This design was run with a modified .lib file in place of the original IHP SG13G2 PDK's. Gate delays, capacitances and power were changed (see the excerpt below), so these are not the results of the original IHP SG13G2. The PDK's .lef, .gds and wire RC files are unchanged.

**src/rtl/ins_cache_ctrl_if.sv**
```systemverilog
// Fetch-side and DDR-fill-side handshake bundle for the instruction cache controller.
// The slave modport belongs to the cache; master is the requester/DDR environment.
interface ins_cache_ctrl_if #(
    parameter int DDR_ADDR_WIDTH = 28,
    parameter int ISA_WIDTH      = 30
);
    logic                      ins_req;
    logic [DDR_ADDR_WIDTH-1:0] ins_addr;
    logic                      flush;
    logic                      ins_valid;
    logic [ISA_WIDTH-1:0]      ins_data;
    logic                      ddr_rd_req;
    logic [DDR_ADDR_WIDTH-1:0] ddr_rd_addr;
    logic                      ddr_rd_ack;
    logic                      ddr_rd_data_valid;
    logic [ISA_WIDTH-1:0]      ddr_rd_data;

    modport slave (
        input  ins_req, ins_addr, flush, ddr_rd_ack, ddr_rd_data_valid, ddr_rd_data,
        output ins_valid, ins_data, ddr_rd_req, ddr_rd_addr
    );

    modport master (
        output ins_req, ins_addr, flush, ddr_rd_ack, ddr_rd_data_valid, ddr_rd_data,
        input  ins_valid, ins_data, ddr_rd_req, ddr_rd_addr
    );
endinterface

```
**src/rtl/ins_cache_ctrl.sv**
```systemverilog
// Single-window instruction cache: a miss refills ISA_DEPTH consecutive words from DDR,
// hits are served from the window, which may wrap through address 0.
module ins_cache_ctrl #(
    parameter int ISA_DEPTH      = 128,
    parameter int DDR_ADDR_WIDTH = 28,
    parameter int ISA_WIDTH      = 30
) (
    input  logic                 clk,
    input  logic                 rst,
    ins_cache_ctrl_if.slave      bus,
    output logic [2:0]           st_cur,
    output logic [15:0]          miss_cnt
);
    localparam int IDX_W = $clog2(ISA_DEPTH);

    typedef enum logic [2:0] {
        IDLE      = 3'd1,
        LOAD_REQ  = 3'd2,
        LOAD_DATA = 3'd3,
        SEND      = 3'd4
    } state_t;

    state_t                    state_r;
    logic [ISA_WIDTH-1:0]      mem_r [ISA_DEPTH];
    logic [DDR_ADDR_WIDTH-1:0] base_r;
    logic [DDR_ADDR_WIDTH-1:0] req_addr_r;
    logic [IDX_W-1:0]          fill_cnt_r;
    logic                      win_valid_r;
    logic                      flush_pend_r;
    logic [15:0]               miss_cnt_r;
    logic                      ins_valid_r;
    logic [ISA_WIDTH-1:0]      ins_data_r;
    logic                      ddr_rd_req_r;
    logic [DDR_ADDR_WIDTH-1:0] ddr_rd_addr_r;

    logic [DDR_ADDR_WIDTH-1:0] req_off_s;
    logic [IDX_W-1:0]          fill_idx_s;
    logic                      hit_s;
    logic                      last_beat_s;
    logic [ISA_WIDTH-1:0]      hit_data_s;
    logic [ISA_WIDTH-1:0]      fill_data_s;

    function automatic logic [DDR_ADDR_WIDTH-1:0] calc_off(
        input logic [DDR_ADDR_WIDTH-1:0] addr,
        input logic [DDR_ADDR_WIDTH-1:0] base
    );
        return addr - base;
    endfunction

    // Hit detection and read-data selection for both the hit and fill-completion paths.
    always_comb begin
        req_off_s   = calc_off(bus.ins_addr, base_r);
        fill_idx_s  = IDX_W'(calc_off(req_addr_r, base_r));
        hit_s       = win_valid_r && (req_off_s[DDR_ADDR_WIDTH-1:IDX_W] == '0) && !bus.flush;
        last_beat_s = (fill_cnt_r == IDX_W'(ISA_DEPTH - 1));
        hit_data_s  = mem_r[req_off_s[IDX_W-1:0]];
        // The word being written on the final beat is not yet in the array.
        fill_data_s = (fill_idx_s == fill_cnt_r) ? bus.ddr_rd_data : mem_r[fill_idx_s];
    end

    // Window storage written by fill beats; contents are not reset.
    always_ff @(posedge clk) begin
        if (state_r == LOAD_DATA && bus.ddr_rd_data_valid) begin
            mem_r[fill_cnt_r] <= bus.ddr_rd_data;
        end
    end

    // Controller FSM with registered outputs.
    always_ff @(posedge clk) begin
        if (rst) begin
            state_r       <= IDLE;
            base_r        <= '0;
            req_addr_r    <= '0;
            fill_cnt_r    <= '0;
            win_valid_r   <= 1'b0;
            flush_pend_r  <= 1'b0;
            miss_cnt_r    <= 16'd0;
            ins_valid_r   <= 1'b0;
            ins_data_r    <= '0;
            ddr_rd_req_r  <= 1'b0;
            ddr_rd_addr_r <= '0;
        end else begin
            case (state_r)
                IDLE: begin
                    ins_valid_r <= 1'b0;
                    ins_data_r  <= '0;
                    if (bus.flush) begin
                        win_valid_r <= 1'b0;
                    end
                    if (bus.ins_req) begin
                        req_addr_r <= bus.ins_addr;
                        if (hit_s) begin
                            state_r     <= SEND;
                            ins_valid_r <= 1'b1;
                            ins_data_r  <= hit_data_s;
                        end else begin
                            state_r       <= LOAD_REQ;
                            ddr_rd_req_r  <= 1'b1;
                            ddr_rd_addr_r <= bus.ins_addr;
                            if (miss_cnt_r != 16'hFFFF) begin
                                miss_cnt_r <= miss_cnt_r + 16'd1;
                            end
                        end
                    end
                end
                LOAD_REQ: begin
                    if (bus.flush) begin
                        flush_pend_r <= 1'b1;
                    end
                    if (bus.ddr_rd_ack) begin
                        ddr_rd_req_r <= 1'b0;
                        base_r       <= req_addr_r;
                        win_valid_r  <= 1'b0;
                        fill_cnt_r   <= '0;
                        state_r      <= LOAD_DATA;
                    end
                end
                LOAD_DATA: begin
                    if (bus.flush) begin
                        flush_pend_r <= 1'b1;
                    end
                    if (bus.ddr_rd_data_valid) begin
                        fill_cnt_r <= fill_cnt_r + IDX_W'(1);
                        if (last_beat_s) begin
                            // A flush arriving with the last beat still keeps the window invalid.
                            win_valid_r  <= !(flush_pend_r || bus.flush);
                            flush_pend_r <= 1'b0;
                            state_r      <= SEND;
                            ins_valid_r  <= 1'b1;
                            ins_data_r   <= fill_data_s;
                        end
                    end
                end
                SEND: begin
                    ins_valid_r <= 1'b0;
                    ins_data_r  <= '0;
                    state_r     <= IDLE;
                    if (bus.flush) begin
                        win_valid_r <= 1'b0;
                    end
                end
                default: begin
                    state_r      <= IDLE;
                    ins_valid_r  <= 1'b0;
                    ins_data_r   <= '0;
                    ddr_rd_req_r <= 1'b0;
                end
            endcase
        end
    end

    assign bus.ins_valid   = ins_valid_r;
    assign bus.ins_data    = ins_data_r;
    assign bus.ddr_rd_req  = ddr_rd_req_r;
    assign bus.ddr_rd_addr = ddr_rd_addr_r;
    assign st_cur          = state_r;
    assign miss_cnt        = miss_cnt_r;
endmodule

```
**src/flat_wrapper.sv**
```systemverilog
// flat-port wrapper written by rule: the top's interface ports become plain ports
module ins_cache_ctrl_flat 
#(
    parameter int ISA_DEPTH      = 128,
    parameter int DDR_ADDR_WIDTH = 28,
    parameter int ISA_WIDTH      = 30
)
  (clk, rst, st_cur, miss_cnt, bus_ins_req, bus_ins_addr, bus_flush, bus_ddr_rd_ack, bus_ddr_rd_data_valid, bus_ddr_rd_data, bus_ins_valid, bus_ins_data, bus_ddr_rd_req, bus_ddr_rd_addr);
  ins_cache_ctrl_if #(.DDR_ADDR_WIDTH(DDR_ADDR_WIDTH), .ISA_WIDTH(ISA_WIDTH)) bus_i ();
  input  logic clk;
  input  logic rst;
  output logic [2:0] st_cur;
  output logic [15:0] miss_cnt;
  input wire logic [$bits(bus_i.ins_req)-1:0] bus_ins_req;
  input wire logic [$bits(bus_i.ins_addr)-1:0] bus_ins_addr;
  input wire logic [$bits(bus_i.flush)-1:0] bus_flush;
  input wire logic [$bits(bus_i.ddr_rd_ack)-1:0] bus_ddr_rd_ack;
  input wire logic [$bits(bus_i.ddr_rd_data_valid)-1:0] bus_ddr_rd_data_valid;
  input wire logic [$bits(bus_i.ddr_rd_data)-1:0] bus_ddr_rd_data;
  output wire logic [$bits(bus_i.ins_valid)-1:0] bus_ins_valid;
  output wire logic [$bits(bus_i.ins_data)-1:0] bus_ins_data;
  output wire logic [$bits(bus_i.ddr_rd_req)-1:0] bus_ddr_rd_req;
  output wire logic [$bits(bus_i.ddr_rd_addr)-1:0] bus_ddr_rd_addr;
  assign bus_i.ins_req = bus_ins_req;
  assign bus_i.ins_addr = bus_ins_addr;
  assign bus_i.flush = bus_flush;
  assign bus_i.ddr_rd_ack = bus_ddr_rd_ack;
  assign bus_i.ddr_rd_data_valid = bus_ddr_rd_data_valid;
  assign bus_i.ddr_rd_data = bus_ddr_rd_data;
  assign bus_ins_valid = bus_i.ins_valid;
  assign bus_ins_data = bus_i.ins_data;
  assign bus_ddr_rd_req = bus_i.ddr_rd_req;
  assign bus_ddr_rd_addr = bus_i.ddr_rd_addr;
  ins_cache_ctrl #(.ISA_DEPTH(ISA_DEPTH), .DDR_ADDR_WIDTH(DDR_ADDR_WIDTH), .ISA_WIDTH(ISA_WIDTH)) u_core (.clk(clk), .rst(rst), .bus(bus_i), .st_cur(st_cur), .miss_cnt(miss_cnt));
endmodule
```
**config.mk**
```make
export PLATFORM = ihp-sg13g2
export DESIGN_NAME = ins_cache_ctrl_flat
export DESIGN_NICKNAME = d
export VERILOG_FILES = /design/src/rtl/ins_cache_ctrl_if.sv /design/src/rtl/ins_cache_ctrl.sv /design/src/flat_wrapper.sv
export SDC_FILE = /design/constraint.sdc
export NUM_CORES = 2
export LEC_CHECK = 0
export BUFFER_PORTS_ARGS = -buffer_cell sg13g2_buf_4
export CORE_MARGIN = 17
export CORE_UTILIZATION = 55
export DETAILED_ROUTE_END_ITERATION = 8
export GPL_TIMING_DRIVEN = 0
export LIB_FILES = /design/modified/sg13g2_stdcell_typ_1p20V_25C.lib
export PLACE_DENSITY_LB_ADDON = 0.05
export SLEW_MARGIN = 20
export SYNTH_ARGS = -nofsm -noshare
export SYNTH_HDL_FRONTEND = slang
export SYNTH_SLANG_ARGS = --single-unit
```
**constraint.sdc**
```tcl
create_clock -name clk -period 5.8 [get_ports clk]
set_input_delay 0.87 -clock clk [delete_from_list [all_inputs] [get_ports clk]]
set_output_delay 0.87 -clock clk [all_outputs]
set_load 0.05 [all_outputs]
```
**ihp-sg13g2_excerpts/config.mk**
```make
# Excerpt of ihp-sg13g2/config.mk
# The design's config.mk overrides what is set with ?=.
export DONT_USE_CELLS += \
sg13g2_lgcp_1 \
sg13g2_sighold \
sg13g2_slgcp_1 \
sg13g2_dfrbp_2
export IO_PLACER_V ?= Metal2
export IO_PLACER_H ?= Metal3
export CORE_MARGIN ?= 17.5
export PLACE_DENSITY ?= 0.65
export MIN_ROUTING_LAYER    ?= Metal2
export MAX_ROUTING_LAYER    ?= Metal5
```
**ihp-sg13g2_excerpts/tech.lef**
```lef
# Excerpt of ihp-sg13g2/lef/sg13g2_tech.lef
LAYER Metal1
  TYPE ROUTING ;
  DIRECTION HORIZONTAL ;
  PITCH 0.42 ;
  WIDTH 0.16 ;
END Metal1
LAYER Metal2
  TYPE ROUTING ;
  DIRECTION VERTICAL ;
  PITCH 0.48 ;
  WIDTH 0.20 ;
END Metal2
LAYER Metal3
  TYPE ROUTING ;
  DIRECTION HORIZONTAL ;
  PITCH 0.42 ;
  WIDTH 0.20 ;
END Metal3
LAYER Metal4
  TYPE ROUTING ;
  DIRECTION VERTICAL ;
  PITCH 0.48 ;
  WIDTH 0.20 ;
END Metal4
LAYER Metal5
  TYPE ROUTING ;
  DIRECTION HORIZONTAL ;
  PITCH 0.42 ;
  WIDTH 0.20 ;
END Metal5
# Excerpt of ihp-sg13g2/lef/sg13g2_stdcell.lef
SITE CoreSite
  CLASS CORE ;
  SIZE 0.48 BY 3.78 ;
END CoreSite
```
**ihp-sg13g2_excerpts/setRC.tcl**
```tcl
# Excerpt of ihp-sg13g2/setRC.tcl
# kohm/um and pF/um, for estimates until the routed wires are extracted.
set_layer_rc -layer Metal2 -resistance 2.53519E-03 -capacitance 1.69121E-04
set_layer_rc -layer Metal3 -resistance 1.54329E-03 -capacitance 1.82832E-04
set_layer_rc -layer Metal4 -resistance 6.31424E-04 -capacitance 1.66454E-04
set_layer_rc -layer Metal5 -resistance 6.84051E-04 -capacitance 8.57431E-05
set_wire_rc -signal -resistance 2.07259E-03 -capacitance 1.73072E-04
set_wire_rc -clock -resistance 2.48603E-03 -capacitance 1.44812E-04
```
**ihp-sg13g2_excerpts/modified/cells.lib**
```liberty
/* modified .lib: these are not the original PDK's values */
/* Excerpt of the modified library that the flow read. Cells: for some kinds of gate, the type with
   the most total area after synthesis. It also covers part of the worst setup path after layout.
   Some of that path's arcs have their delay table, with only the index points near the path's slews
   and loads. Further tables are examples, with their first few index points only. Other cells,
   attributes and tables are omitted. */
/* /design/modified/sg13g2_stdcell_typ_1p20V_25C.lib (modified) */
library (sg13g2_stdcell_typ_1p20V_25C) {
  delay_model : table_lookup;
  capacitive_load_unit (1,pf);
  leakage_power_unit : "1pW";
  time_unit : "1ns";
  voltage_unit : "1V";
  nom_voltage : 1.2;
  power_lut_template (POWER_7x7ds1) {
    variable_1 : input_transition_time;
    variable_2 : total_output_net_capacitance;
  }
  lu_table_template (TIMING_DELAY_7x7ds1) {
    variable_1 : input_net_transition;
    variable_2 : total_output_net_capacitance;
  }
  power_lut_template (passive_POWER_7x1ds1) {
    variable_1 : input_transition_time;
  }
  cell (sg13g2_a21oi_1) {
    area : 9.072;
    cell_leakage_power : 154.544;
    pin (Y) {
      direction : "output";
      function : "!((A1*A2)+B1)";
      max_capacitance : 0.3;
      timing () {
        related_pin : "A1";
        timing_sense : negative_unate;
        timing_type : combinational;
        cell_rise (TIMING_DELAY_7x7ds1) {
          index_1 ("0.0186, 0.0966, 0.174");
          index_2 ("0.001, 0.0234");
          values ( \
            "0.0534776, 0.203721", \
            "0.0828185, 0.240725", \
            "0.0988797, 0.271835" \
          );
        }
      }
    }
    pin (A1) {
      direction : "input";
      capacitance : 0.00316462;
    }
    pin (A2) {
      direction : "input";
      capacitance : 0.00320196;
    }
    pin (B1) {
      direction : "input";
      capacitance : 0.0030222;
    }
  }
  cell (sg13g2_and2_1) {
    area : 9.072;
    cell_leakage_power : 181.645;
    pin (X) {
      direction : "output";
      function : "(A*B)";
      max_capacitance : 0.3;
      timing () {
        related_pin : "A";
        timing_sense : positive_unate;
        timing_type : combinational;
        cell_rise (TIMING_DELAY_7x7ds1) {
          index_1 ("0.0186, 0.0966, 0.174");
          index_2 ("0.001, 0.0234, 0.039");
          values ( \
            "0.134584, 0.274216, 0.362934", \
            "0.199929, 0.341537, 0.4301", \
            "0.24281, 0.386096, 0.475117" \
          );
        }
      }
    }
    pin (A) {
      direction : "input";
      capacitance : 0.00277139;
    }
    pin (B) {
      direction : "input";
      capacitance : 0.00276437;
    }
  }
  cell (sg13g2_buf_1) {
    area : 7.2576;
    cell_leakage_power : 135.69;
    pin (X) {
      direction : "output";
      function : "A";
      max_capacitance : 0.3;
      internal_power () {
        related_pin : "A";
        rise_power (POWER_7x7ds1) {
          index_1 ("0.0186, 0.0966, 0.174");
          index_2 ("0.001, 0.0234");
          values ( \
            "0.00502869, 0.00538949", \
            "0.00478988, 0.00508562", \
            "0.00482332, 0.00504026" \
          );
        }
      }
    }
    pin (A) {
      direction : "input";
      capacitance : 0.00208232;
    }
  }
  cell (sg13g2_buf_2) {
    area : 9.072;
    pin (X) {
      direction : "output";
      function : "A";
      max_capacitance : 0.6;
      timing () {
        related_pin : "A";
        timing_sense : positive_unate;
        timing_type : combinational;
        cell_rise (TIMING_DELAY_7x7ds1) {
          index_1 ("0.3294, 0.6408");
          index_2 ("0.0468, 0.078, 0.1296");
          values ( \
            "0.431868, 0.512841, 0.647395", \
            "0.540968, 0.621092, 0.754299" \
          );
        }
      }
    }
    pin (A) {
      direction : "input";
      capacitance : 0.00240972;
    }
  }
  cell (sg13g2_buf_4) {
    area : 14.5152;
    pin (X) {
      direction : "output";
      function : "A";
      max_capacitance : 1.2;
      timing () {
        related_pin : "A";
        timing_sense : positive_unate;
        timing_type : combinational;
        cell_rise (TIMING_DELAY_7x7ds1) {
          index_1 ("0.0186, 0.0966, 0.174, 0.3294, 0.6408");
          index_2 ("0.001, 0.0936, 0.156, 0.2592");
          values ( \
            "0.133222, 0.275367, 0.358129, 0.493158", \
            "0.211617, 0.355986, 0.438316, 0.573633", \
            "0.26709, 0.416108, 0.498121, 0.632936", \
            "0.34971, 0.508816, 0.588754, 0.723638", \
            "0.470748, 0.646, 0.727891, 0.862033" \
          );
        }
      }
    }
    pin (A) {
      direction : "input";
      capacitance : 0.00340598;
    }
  }
  cell (sg13g2_dfrbpq_1) {
    area : 48.9888;
    cell_leakage_power : 724.933;
    pin (Q) {
      direction : "output";
      function : "IQ";
      max_capacitance : 0.3;
      timing () {
        related_pin : "CLK";
        timing_sense : non_unate;
        timing_type : rising_edge;
        cell_rise (TIMING_DELAY_7x7ds1) {
          index_1 ("0.0186, 0.0966");
          index_2 ("0.001, 0.0234");
          values ( \
            "0.231342, 0.327903", \
            "0.286947, 0.384359" \
          );
        }
      }
    }
    pin (CLK) {
      direction : "input";
      capacitance : 0.00324053;
      internal_power () {
        rise_power (passive_POWER_7x1ds1) {
          index_1 ("0.0186, 0.0966");
          values ( \
            "0.0148027, 0.0142851" \
          );
        }
      }
    }
    pin (D) {
      direction : "input";
      capacitance : 0.00166096;
    }
    pin (RESET_B) {
      direction : "input";
      capacitance : 0.00595139;
    }
    ff (IQ,IQN) {
      clear : "RESET_B'";
      clocked_on : "CLK";
      next_state : "D";
    }
  }
  cell (sg13g2_inv_1) {
    area : 5.4432;
    cell_leakage_power : 149.318;
    pin (Y) {
      direction : "output";
      function : "!(A)";
      max_capacitance : 0.3;
      timing () {
        related_pin : "A";
        timing_sense : negative_unate;
        timing_type : combinational;
        cell_rise (TIMING_DELAY_7x7ds1) {
          index_1 ("0.0186, 0.0966");
          index_2 ("0.001, 0.0234, 0.039");
          values ( \
            "0.0246776, 0.101876, 0.153764", \
            "0.0478001, 0.152855, 0.20681" \
          );
        }
      }
    }
    pin (A) {
      direction : "input";
      capacitance : 0.00338359;
    }
  }
  cell (sg13g2_mux2_1) {
    area : 18.144;
    pin (X) {
      direction : "output";
      function : "(!S*A0)+(S*A1)";
      max_capacitance : 0.3;
      timing () {
        related_pin : "A1";
        timing_sense : positive_unate;
        timing_type : combinational;
        cell_fall (TIMING_DELAY_7x7ds1) {
          index_1 ("0.174, 0.3294");
          index_2 ("0.001, 0.0234, 0.039");
          values ( \
            "0.235156, 0.355102, 0.413602", \
            "0.290359, 0.418563, 0.477922" \
          );
        }
      }
    }
    pin (A0) {
      direction : "input";
      capacitance : 0.0025303;
    }
    pin (A1) {
      direction : "input";
      capacitance : 0.002625;
    }
    pin (S) {
      direction : "input";
      capacitance : 0.00459578;
    }
  }
  cell (sg13g2_mux4_1) {
    area : 38.1024;
    cell_leakage_power : 702.112;
    pin (X) {
      direction : "output";
      function : "(A0*(!S0*!S1))+(A1*(S0*!S1))+(A2*(!S0*S1))+(A3*(S0*S1))";
      max_capacitance : 0.3;
      timing () {
        related_pin : "A2";
        timing_sense : positive_unate;
        timing_type : combinational;
        cell_fall (TIMING_DELAY_7x7ds1) {
          index_1 ("0.0966, 0.174, 0.3294, 0.6408");
          index_2 ("0.0234, 0.039, 0.0648");
          values ( \
            "0.435649, 0.497291, 0.590219", \
            "0.474938, 0.536756, 0.630414", \
            "0.542999, 0.605699, 0.699636", \
            "0.645802, 0.710062, 0.806136" \
          );
        }
      }
      internal_power () {
        related_pin : "S1";
        rise_power (POWER_7x7ds1) {
          index_1 ("0.0186, 0.0966");
          index_2 ("0.001, 0.0234, 0.039");
          values ( \
            "0.00944432, 0.0098243, 0.00988234", \
            "0.00981693, 0.0102772, 0.0103074" \
          );
        }
      }
    }
    pin (A0) {
      direction : "input";
      capacitance : 0.00253198;
    }
    pin (A1) {
      direction : "input";
      capacitance : 0.00251136;
    }
    pin (A2) {
      direction : "input";
      capacitance : 0.00253076;
    }
    pin (A3) {
      direction : "input";
      capacitance : 0.00258696;
    }
    pin (S0) {
      direction : "input";
      capacitance : 0.00750639;
    }
    pin (S1) {
      direction : "input";
      capacitance : 0.00456643;
    }
  }
  cell (sg13g2_nand2_1) {
    area : 7.2576;
    cell_leakage_power : 105.619;
    pin (Y) {
      direction : "output";
      function : "!(A*B)";
      max_capacitance : 0.3;
    }
    pin (A) {
      direction : "input";
      capacitance : 0.0031168;
    }
    pin (B) {
      direction : "input";
      capacitance : 0.00321637;
    }
  }
  cell (sg13g2_nand3_1) {
    area : 9.072;
    pin (Y) {
      direction : "output";
      function : "!(A*B*C)";
      max_capacitance : 0.3;
      timing () {
        related_pin : "C";
        timing_sense : negative_unate;
        timing_type : combinational;
        cell_fall (TIMING_DELAY_7x7ds1) {
          index_1 ("0.0186, 0.0966, 0.174, 0.3294");
          index_2 ("0.001, 0.0234");
          values ( \
            "0.0942993, 0.317646", \
            "0.136773, 0.369209", \
            "0.164817, 0.412802", \
            "0.203361, 0.487458" \
          );
        }
      }
    }
    pin (A) {
      direction : "input";
      capacitance : 0.00311015;
    }
    pin (B) {
      direction : "input";
      capacitance : 0.00325025;
    }
    pin (C) {
      direction : "input";
      capacitance : 0.0032175;
    }
  }
  cell (sg13g2_nor2b_1) {
    area : 9.072;
    cell_leakage_power : 290.475;
    pin (Y) {
      direction : "output";
      function : "!(A+!B_N)";
      max_capacitance : 0.3;
      timing () {
        related_pin : "A";
        timing_sense : negative_unate;
        timing_type : combinational;
        cell_rise (TIMING_DELAY_7x7ds1) {
          index_1 ("0.0186, 0.0966, 0.174");
          index_2 ("0.001, 0.0234, 0.039");
          values ( \
            "0.0611071, 0.290792, 0.446783", \
            "0.10078, 0.351813, 0.508002", \
            "0.122166, 0.409667, 0.568321" \
          );
        }
      }
    }
    pin (A) {
      direction : "input";
      capacitance : 0.00286501;
    }
    pin (B_N) {
      direction : "input";
      capacitance : 0.00222061;
    }
  }
  cell (sg13g2_o21ai_1) {
    area : 9.072;
    cell_leakage_power : 306.469;
    pin (Y) {
      direction : "output";
      function : "!((A1+A2)*B1)";
      max_capacitance : 0.3;
      timing () {
        related_pin : "A1";
        timing_sense : negative_unate;
        timing_type : combinational;
        cell_rise (TIMING_DELAY_7x7ds1) {
          index_1 ("0.0186, 0.0966");
          index_2 ("0.001, 0.0234");
          values ( \
            "0.0728572, 0.243753", \
            "0.10393, 0.279075" \
          );
        }
      }
    }
    pin (A1) {
      direction : "input";
      capacitance : 0.00293325;
    }
    pin (A2) {
      direction : "input";
      capacitance : 0.00290632;
    }
    pin (B1) {
      direction : "input";
      capacitance : 0.00279238;
    }
  }
  cell (sg13g2_or2_1) {
    area : 9.072;
    cell_leakage_power : 167.747;
    pin (X) {
      direction : "output";
      function : "(A+B)";
      max_capacitance : 0.3;
      timing () {
        related_pin : "A";
        timing_sense : positive_unate;
        timing_type : combinational;
        cell_rise (TIMING_DELAY_7x7ds1) {
          index_1 ("0.0186, 0.0966, 0.174");
          index_2 ("0.001, 0.0234, 0.039");
          values ( \
            "0.0631307, 0.137022, 0.185667", \
            "0.104754, 0.179231, 0.227936", \
            "0.131597, 0.207048, 0.255706" \
          );
        }
      }
    }
    pin (A) {
      direction : "input";
      capacitance : 0.00293781;
    }
    pin (B) {
      direction : "input";
      capacitance : 0.00273357;
    }
  }
  cell (sg13g2_tiehi) {
    area : 7.2576;
    cell_leakage_power : 116.713;
    pin (L_HI) {
      direction : "output";
      function : "1";
    }
  }
  cell (sg13g2_xnor2_1) {
    area : 14.5152;
    cell_leakage_power : 494.708;
    pin (Y) {
      direction : "output";
      function : "!(A^B)";
      max_capacitance : 0.3;
      timing () {
        related_pin : "A";
        timing_sense : non_unate;
        timing_type : combinational;
        cell_rise (TIMING_DELAY_7x7ds1) {
          index_1 ("0.0186, 0.0966");
          index_2 ("0.0648, 0.108");
          values ( \
            "0.748197, 1.18573", \
            "0.805617, 1.24352" \
          );
        }
      }
    }
    pin (A) {
      direction : "input";
      capacitance : 0.00500339;
    }
    pin (B) {
      direction : "input";
      capacitance : 0.0045286;
    }
  }
}
```
# results with the modified .lib
### Word level (Yosys, flattened, before mapping)

Memories as Yosys holds them, arrays and structs flattened.
Cells that the tools add are included.

| operators by class | value |
|---|---|
| add/sub/neg operators | 4 |
| eq/ne operators | 13 |
| mux-type cells | 34 |
| bitwise operators | 3 |
| reduce and logical (&&, ||, !) cells | 20 |

Operator list:

| cell | number |
|---|---|
| two-way mux 30 bit | 5 |
| one-hot mux 30 bit (3 select lines) | 1 |
| subtractor 28 bit | 1 |
| logical NOT 21 bit | 1 |
| adder 16 x 1 -> 16 bit (second input constant) | 1 |
| != test 16 bit (second input constant) | 1 |
| two-way mux 1 bit | 15 |
| two-way mux 3 bit | 5 |
| two-way mux 7 bit | 2 |
| one-hot mux 7 bit (2 select lines) | 1 |
| AND reduction 4 bit | 3 |
| one-hot mux 1 bit (3 select lines) | 3 |
| one-hot mux 3 bit (3 select lines) | 1 |
| AND reduction 3 bit | 3 |
| != test 2 bit (second input constant) | 4 |
| adder 7 x 1 -> 7 bit (second input constant) | 1 |
| == test 7 bit | 1 |
| == test 7 bit (second input constant) | 1 |
| subtractor 7 bit | 1 |
| == test 3 x 2 -> 1 bit (second input constant) | 2 |
| AND reduction 5 bit | 1 |
| != test 2 x 1 -> 1 bit (second input constant) | 2 |
| AND reduction 2 bit | 2 |
| OR reduction 2 bit | 2 |
| other kinds (9) | 14 |

| word-level totals | value |
|---|---|
| register bits after elaboration | 144 |
| bits in writable memories | 3,840 |
| input bits | 64 |
| output and inout port bits | 79 |
| memories kept | 1 |

Memory list:

| name | words | width | rd ports | clocked after memory_dff | write ports | RTL line | source |
|---|---|---|---|---|---|---|---|
| u_core.mem_r | 128 | 30 | 2 | 0 | 1 | ins_cache_ctrl.sv:24 | `logic [ISA_WIDTH-1:0] mem_r [ISA_DEPTH];` |

### Logic depth before layout (Yosys ltp)

| depth | value |
|---|---|
| word-level depth | 7 |
| gate-level depth with buffers | 20 |

### Worst setup path after synthesis

No wires, ideal clock.

| timing path | value |
|---|---|
| kind | input to register |
| start point | input bus_ins_addr[8] |
| end point | register u_core.miss_cnt_r[9] (netlist: u_core.miss_cnt[9]) |
| setup time | 0.185 ns |
| arrival | 4.707 ns |
| path slack | 0.908 ns |
| stages | 20 |
| path buffers | 8 |
| cell sequence | buf_4 > xor2_1 > buf_2 > a221oi_1 > or2_1 > buf_4 > and4_1 > buf_8 > a22oi_1 > a22oi_1 > buf_8 > and4_1 > nor3_2 > nor4_2 > and3_1 > buf_8 > buf_16 > buf_16 > nor3_2 > mux2_1 |

| on the way | value |
|---|---|
| longest elaborated chain between the ends | 6 |

Ends and longest elaborated chain:

| what | RTL line | source |
|---|---|---|
| from (decl) | flat_wrapper.sv:15 | `input wire logic [$bits(bus_i.ins_addr)-1:0] bus_ins_addr;` |
| subtractor 28 bit | ins_cache_ctrl.sv:47 | `return addr - base;` |
| logical NOT 21 bit | ins_cache_ctrl.sv:54 | `hit_s = win_valid_r && (req_off_s[DDR_ADDR_WIDTH-1:IDX_W] == '0) && !bus.flush;` |
| logical AND 1 bit (2 in a row) | ins_cache_ctrl.sv:54 |  |
| inverter 1 bit (no line) | -- |  |
| AND reduction 4 bit (no line) | -- |  |
| to (signal assigned) | ins_cache_ctrl.sv:101 | `miss_cnt_r <= miss_cnt_r + 16'd1;` |
| to (decl) | ins_cache_ctrl.sv:30 | `logic [15:0] miss_cnt_r;` |

Every way passes these cells.
A chain may end at the register's enable or synchronous reset.

### Worst setup path after layout

| timing path | value |
|---|---|
| start point | register u_core.base_r[0] |
| end point | register u_core.ins_data_r[24] (netlist: u_core.bus.ins_data[24]) |

| on the way | value |
|---|---|
| longest elaborated chain between the ends | 7 |
| elaborated cells between the ends (all ways) | 13 |

Ends and longest elaborated chain:

| what | RTL line | source |
|---|---|---|
| from (decl) | ins_cache_ctrl.sv:25 | `logic [DDR_ADDR_WIDTH-1:0] base_r;` |
| from (signal assigned) | ins_cache_ctrl.sv:112 | `base_r <= req_addr_r;` |
| branches (longest 6 deep; another with memory (128 x 30 bit)) | -- |  |
| one-hot mux 30 bit (3 select lines) (*) | ins_cache_ctrl.sv:83 | `case (state_r)` |
| to (signal assigned) | ins_cache_ctrl.sv:95 | `ins_data_r <= hit_data_s;` |
| to (signal assigned) | ins_cache_ctrl.sv:130 | `ins_data_r <= fill_data_s;` |
| to (decl) | ins_cache_ctrl.sv:32 | `logic [ISA_WIDTH-1:0] ins_data_r;` |

Mark *: on every way between the ends. The select of a mux whose other input is x is not followed.

### The excerpt's cells in the synthesized netlist

Instances and area:

| library cell | number | area (sq um) |
|---|---|---|
| dfrbpq_1 | 3,984 | 195,171.4 |
| mux4_1 | 2,460 | 93,731.9 |
| mux2_1 | 3,874 | 70,289.9 |
| buf_1 | 1,417 | 10,284.0 |
| nand2_1 | 387 | 2,808.7 |
| buf_2 | 308 | 2,794.2 |
| a21oi_1 | 166 | 1,506.0 |
| nand3_1 | 151 | 1,369.9 |
| o21ai_1 | 119 | 1,079.6 |
| buf_4 | 69 | 1,001.5 |
| nor2b_1 | 75 | 680.4 |
| and2_1 | 72 | 653.2 |
| or2_1 | 54 | 489.9 |
| xnor2_1 | 30 | 435.5 |
| inv_1 | 38 | 206.8 |
| tiehi | 1 | 7.3 |
| other types (23) | 373 | 4,365.3 |
| all cells | 13,578 | 386,875.3 |

### Slew, load and delay along the final worst setup path

Extracted parasitics: loads include the wires, and delays are computed at the effective capacitance, not at the whole load.

| start of the path | value |
|---|---|
| kind | register to register |
| launch clock arrival | 1.1809 ns |

Arcs:

| library cell | arc | edges | wire delay to the input (ns) | input slew (ns) | fanout | output load (pF) | cell delay (ns) | output arrival (ns) |
|---|---|---|---|---|---|---|---|---|
| dfrbpq_1 | CLK->Q | rise->rise | 0.0000 | 0.0501 | 1 | 0.0044 | 0.2686 | 1.4494 |
| buf_4 | A->X | rise->rise | 0.0000 | 0.0434 | 5 | 0.0233 | 0.1924 | 1.6420 |
| xnor2_1 | A->Y | rise->rise | 0.0002 | 0.0747 | 1 | 0.0664 | 0.8035 | 2.4456 |
| buf_8 | A->X | rise->rise | 0.0051 | 0.9890 | 6 | 0.0534 | 0.5040 | 2.9547 |
| buf_1 | A->X | rise->rise | 0.0007 | 0.1339 | 7 | 0.0485 | 0.4314 | 3.3868 |
| buf_2 | A->X | rise->rise | 0.0004 | 0.3801 | 3 | 0.0922 | 0.5654 | 3.9527 |
| buf_4 | A->X | rise->rise | 0.0023 | 0.3658 | 8 | 0.1316 | 0.5695 | 4.5245 |
| mux4_1 | S0->X | rise->fall | 0.0053 | 0.2734 | 1 | 0.0174 | 0.5269 | 5.0567 |
| mux4_1 | A3->X | fall->fall | 0.0005 | 0.1349 | 1 | 0.0562 | 0.5775 | 5.6347 |
| mux4_1 | A2->X | fall->fall | 0.0037 | 0.3065 | 1 | 0.0602 | 0.6703 | 6.3087 |
| mux2_1 | A1->X | fall->fall | 0.0046 | 0.3207 | 1 | 0.0070 | 0.3214 | 6.6347 |
| nand3_1 | C->Y | fall->rise | 0.0001 | 0.0857 | 1 | 0.0049 | 0.1169 | 6.7517 |
| nand3_1 | C->Y | rise->fall | 0.0000 | 0.1255 | 1 | 0.0023 | 0.1612 | 6.9130 |

| end of the path | value |
|---|---|
| arrival | 6.9130 ns |
| data required time | 6.7870 ns |
| path slack | -0.1259 ns |

# results with the modified .lib
==> metrics.cfg <==
[run_status]
outcome=finished with violations
violated_checks=max-fanout violations, negative setup slack

[sta]
post-route-period-util_pct=102
timing.final.ws_setup_ns=-0.126
timing.final.hold_violations=0
timing.hold.ws_ns=0.445
finalSetupViolCount=20
timing.fmax_ghz=0.169
final.setup_skew_ns=0.0407
drv_fanout=17
layout_min_cycle_time_ns=5.93
worstMarginPinSlew_ns=2.05
grt_setup_unrepaired=true
report.final.slew_viol_count=0
timing.max_slew.rel_slack_pct=18.4
setup_total_negative_slack_ns=-0.901

[detailed_routing]
ant_nets=0
detailroute.via_count=149000
drt-pass1-iter-count=5
drt-wirelength-per-cell_um=66.9
first_iter_violations=16400
routed_via_density=7.48
detail_route.wirelength_um=1330000
final_routed_drc_violation_total=0

[floorplan]
top_level_ports=143
row_count=221
floorplan.initialDensity_pct=55.3
fp.dieArea_sq_um=762000
floorplan.core_area_sq_um=700000
die_height_um=873
tapcell.inserted=0
die_width_um=873

[placed_design]
post-dp-hpwl_um=1100000
pre_cts_ws_ns=-3.67
placedInstanceArea_sq_um=427000
routability_cong=0.631
port-buffer-count=81

[power]
power.density_cell_area_nw_per_um2=182
ir_worst_vdd_mv=4.36
static-leakage-power_uw=33.0

[clock_tree]
tritoncts_num_sinks=3984
ctsLongestPathBuffers=5
clock-root-buffer=buf_16
worst_path_clk_slew_ns=0.05
number_of_buffers_created_by_cts=695
cts_max_level=7
cts_tree=built
clock_latency_ns=1.21

[logic_synthesis]
yosys_warnings=1
complex_gate_fraction_of_the_synthesized_area_pct=0.956
synthXorXnorAreaFrac_pct=0.169
synthSimpleGateAreaFrac_pct=2.19
synth_comb_area_leader=multiplexers
synth.mux.area_fraction_pct=42.4
synthFlopType=dfrbpq_1
synth.lib_cells_used.distinct=39
seq_area_frac_synth_pct=50.4
syn-mean-instance-area_sq_um=28.5
instance_count_of_the_mapped_netlist=13600
synth.cell_area_sq_um=387000
postSynthRegisterBits=3984

[grt]
grt.busiest_layer=Metal2
grt.metal2_usage_pct=44.4
global_route.overflow_total=0
metal4_usage_pct=4.79
grt_pass1_vias=144000
grt_pass1_wl_um=1680000
antenna_found_initial=100
globalRouteTotalUtil_pct=21.6
gr-usage-metal3_pct=36.7
grt_max_degree=17

[critical_path]
worst_ep_required_time_ns=6.79
rrSetupSlack_ns=-0.13
crit_path_top_delay_cell=xnor2_1
worstSetupEndpointType=register
critical_path.max_stage_delay_ns=0.80
worstPathMaxFanout=8
setup.worst_path.start_class=register
most_repeated_library_cell_on_the_critical_path=mux4_1
crit_type=reg2reg
crit_path_cell_trace=buf_4 > xnor2_1 > buf_8 > buf_1 > buf_2 > buf_4 > mux4_1 > mux4_1 > mux4_1 > mux2_1 > nand3_1 > nand3_1
critPathArrivalTime_ns=6.91

[cells_and_area]
fill_cells=29600
final_util_pct=66.6
final_area_sq_um=467000
layout.nets=19800
layout-drive-gt1-share_pct=10.1
area.growth.synth_to_final_pct=20.6

[flow_run]
max_cap_viol_count=0

[worst_hold_path]
min-delay-path-class=reg2reg

per-layer routing:
| metal | share of wire, % | routed length [um] |
|---|---|---|
| Metal4 | 10 | 134000 |
| Metal3 | 46 | 617000 |
| Metal2 | 42 | 553000 |
| Metal5 | 2.0 | 26500 |
critical path: cells and delay by family, from the launching register on:
| family | cells | cell delay (ns) |
|---|---|---|
| XOR/XNOR | 1 | 0.80 |
| buffers and inverters | 5 | 2.26 |
| flip-flops | 1 | 0.27 |
| multiplexers | 4 | 2.10 |
| AND/OR/NAND/NOR | 2 | 0.28 |
path summary, 6_finish.rpt:
path	from	endpoint	cells after the start
worst min register to register	u_core.bus.ddr_rd_addr[19]	u_core.bus.ddr_rd_addr[19]	2
worst max register to register	u_core.base_r[0]	u_core.bus.ins_data[24]	12
worst min-delay path	u_core.bus.ddr_rd_addr[19]	u_core.bus.ddr_rd_addr[19]	2
worst max-delay path	u_core.base_r[0]	u_core.bus.ins_data[24]	12
synthesized netlist by cell type (9+ instances only):
| master | number | area share, % |
|---|---|---|
| dfrbpq_1 | 3984 | 50 |
| nand2_1 | 387 | 0.73 |
| or2_1 | 54 | 0.13 |
| a21oi_1 | 166 | 0.39 |
| nor3_1 | 27 | 0.063 |
| xor2_1 | 15 | 0.056 |
| buf_8 | 18 | 0.11 |
| mux2_1 | 3874 | 18 |
| xnor2_1 | 30 | 0.11 |
| nor2b_1 | 75 | 0.18 |
| a22oi_1 | 52 | 0.15 |
| and3_1 | 28 | 0.092 |
| mux4_1 | 2460 | 24 |
| buf_2 | 308 | 0.72 |
| nand3_1 | 151 | 0.35 |
| buf_4 | 69 | 0.26 |
| buf_1 | 1417 | 2.7 |
| nor4_1 | 12 | 0.034 |
| inv_1 | 38 | 0.053 |
| and4_1 | 14 | 0.053 |
| a221oi_1 | 28 | 0.11 |
| a21o_1 | 9 | 0.030 |
| nor2_1 | 85 | 0.16 |
| and2_1 | 72 | 0.17 |
| o21ai_1 | 119 | 0.28 |
| nand2b_1 | 37 | 0.087 |
| nand4_1 | 14 | 0.039 |
layout by cell type, fill, tap and decap left out, drive strengths merged, types with 39 or more instances in the layout:
cell and n:
buf 4014, o21ai 119, inv 39, a22oi 52
and2 72, mux4 2460, nor2b 77, nand2 390
nor2 85, or2 54, dfrbpq 3984, nand3 151
antennanp 104, tiehi 3984, a21oi 168, mux2 3874
area by class of cell:
cell class              instances  area, sq um  area share, %
flip-flops and latches       3984       195000           41.8
multi-input cells            7739       177000           37.9
clock buffers                 709        32200           6.89
tie cells                    3984        28900           6.20
plain buffers                1811        16600           3.56
repair buffers               1525        16000           3.43
diodes                        104          566          0.121
inverters                      39          214         0.0459
flip-flops by register name (all words and copies together), names as in the netlist:
name and count:
u_core.mem_r 3840, u_core.bus.ins_data 30, u_core.base_r 28, u_core.bus.ddr_rd_addr 28
u_core.req_addr_r 28, u_core.miss_cnt 16, u_core.fill_cnt_r 7, u_core.st_cur 3
u_core.bus.ddr_rd_req 1, u_core.bus.ins_valid 1, u_core.flush_pend_r 1, u_core.win_valid_r 1
power by group:
group / switching, uW / total [uW] / internal, uW
Combinational: 4380 / 9540 / 5160
Sequential: 164 / 50100 / 50000
Clock: 9540 / 25200 / 15600
stage by stage:
stage / cells / power, uW
3_3_place_gp: 17600 / 60100
3_5_place_dp: 19000 / 60300
6_report: 19900 / 84800
2_1_floorplan: 17600 / 57200
5_1_grt: 19800 / 85600
4_1_cts: 19800 / 84200
kinds of logic (layout without fill, tap and decap cells):
group | after synthesis | in the layout
muxes | 6334 | 6334
DFF | 3984 | 3984
buffers and inverters | 1854 | 4084
and+or+nand+nor | 984 | 984
AOI/OAI and AO/OA | 376 | 376
xor gates and xnor gates | 45 | 45
other | 1 | 4088
what timing repair did:
action                      CTS  global route
hold buffers                 31             0
gates resized for setup    1055           382
hold endpoints to repair     60             0
pin swaps                    26            46
setup endpoints to repair  2029          1345
setup buffers                 6            19
Power figures use the tool's default switching activity.
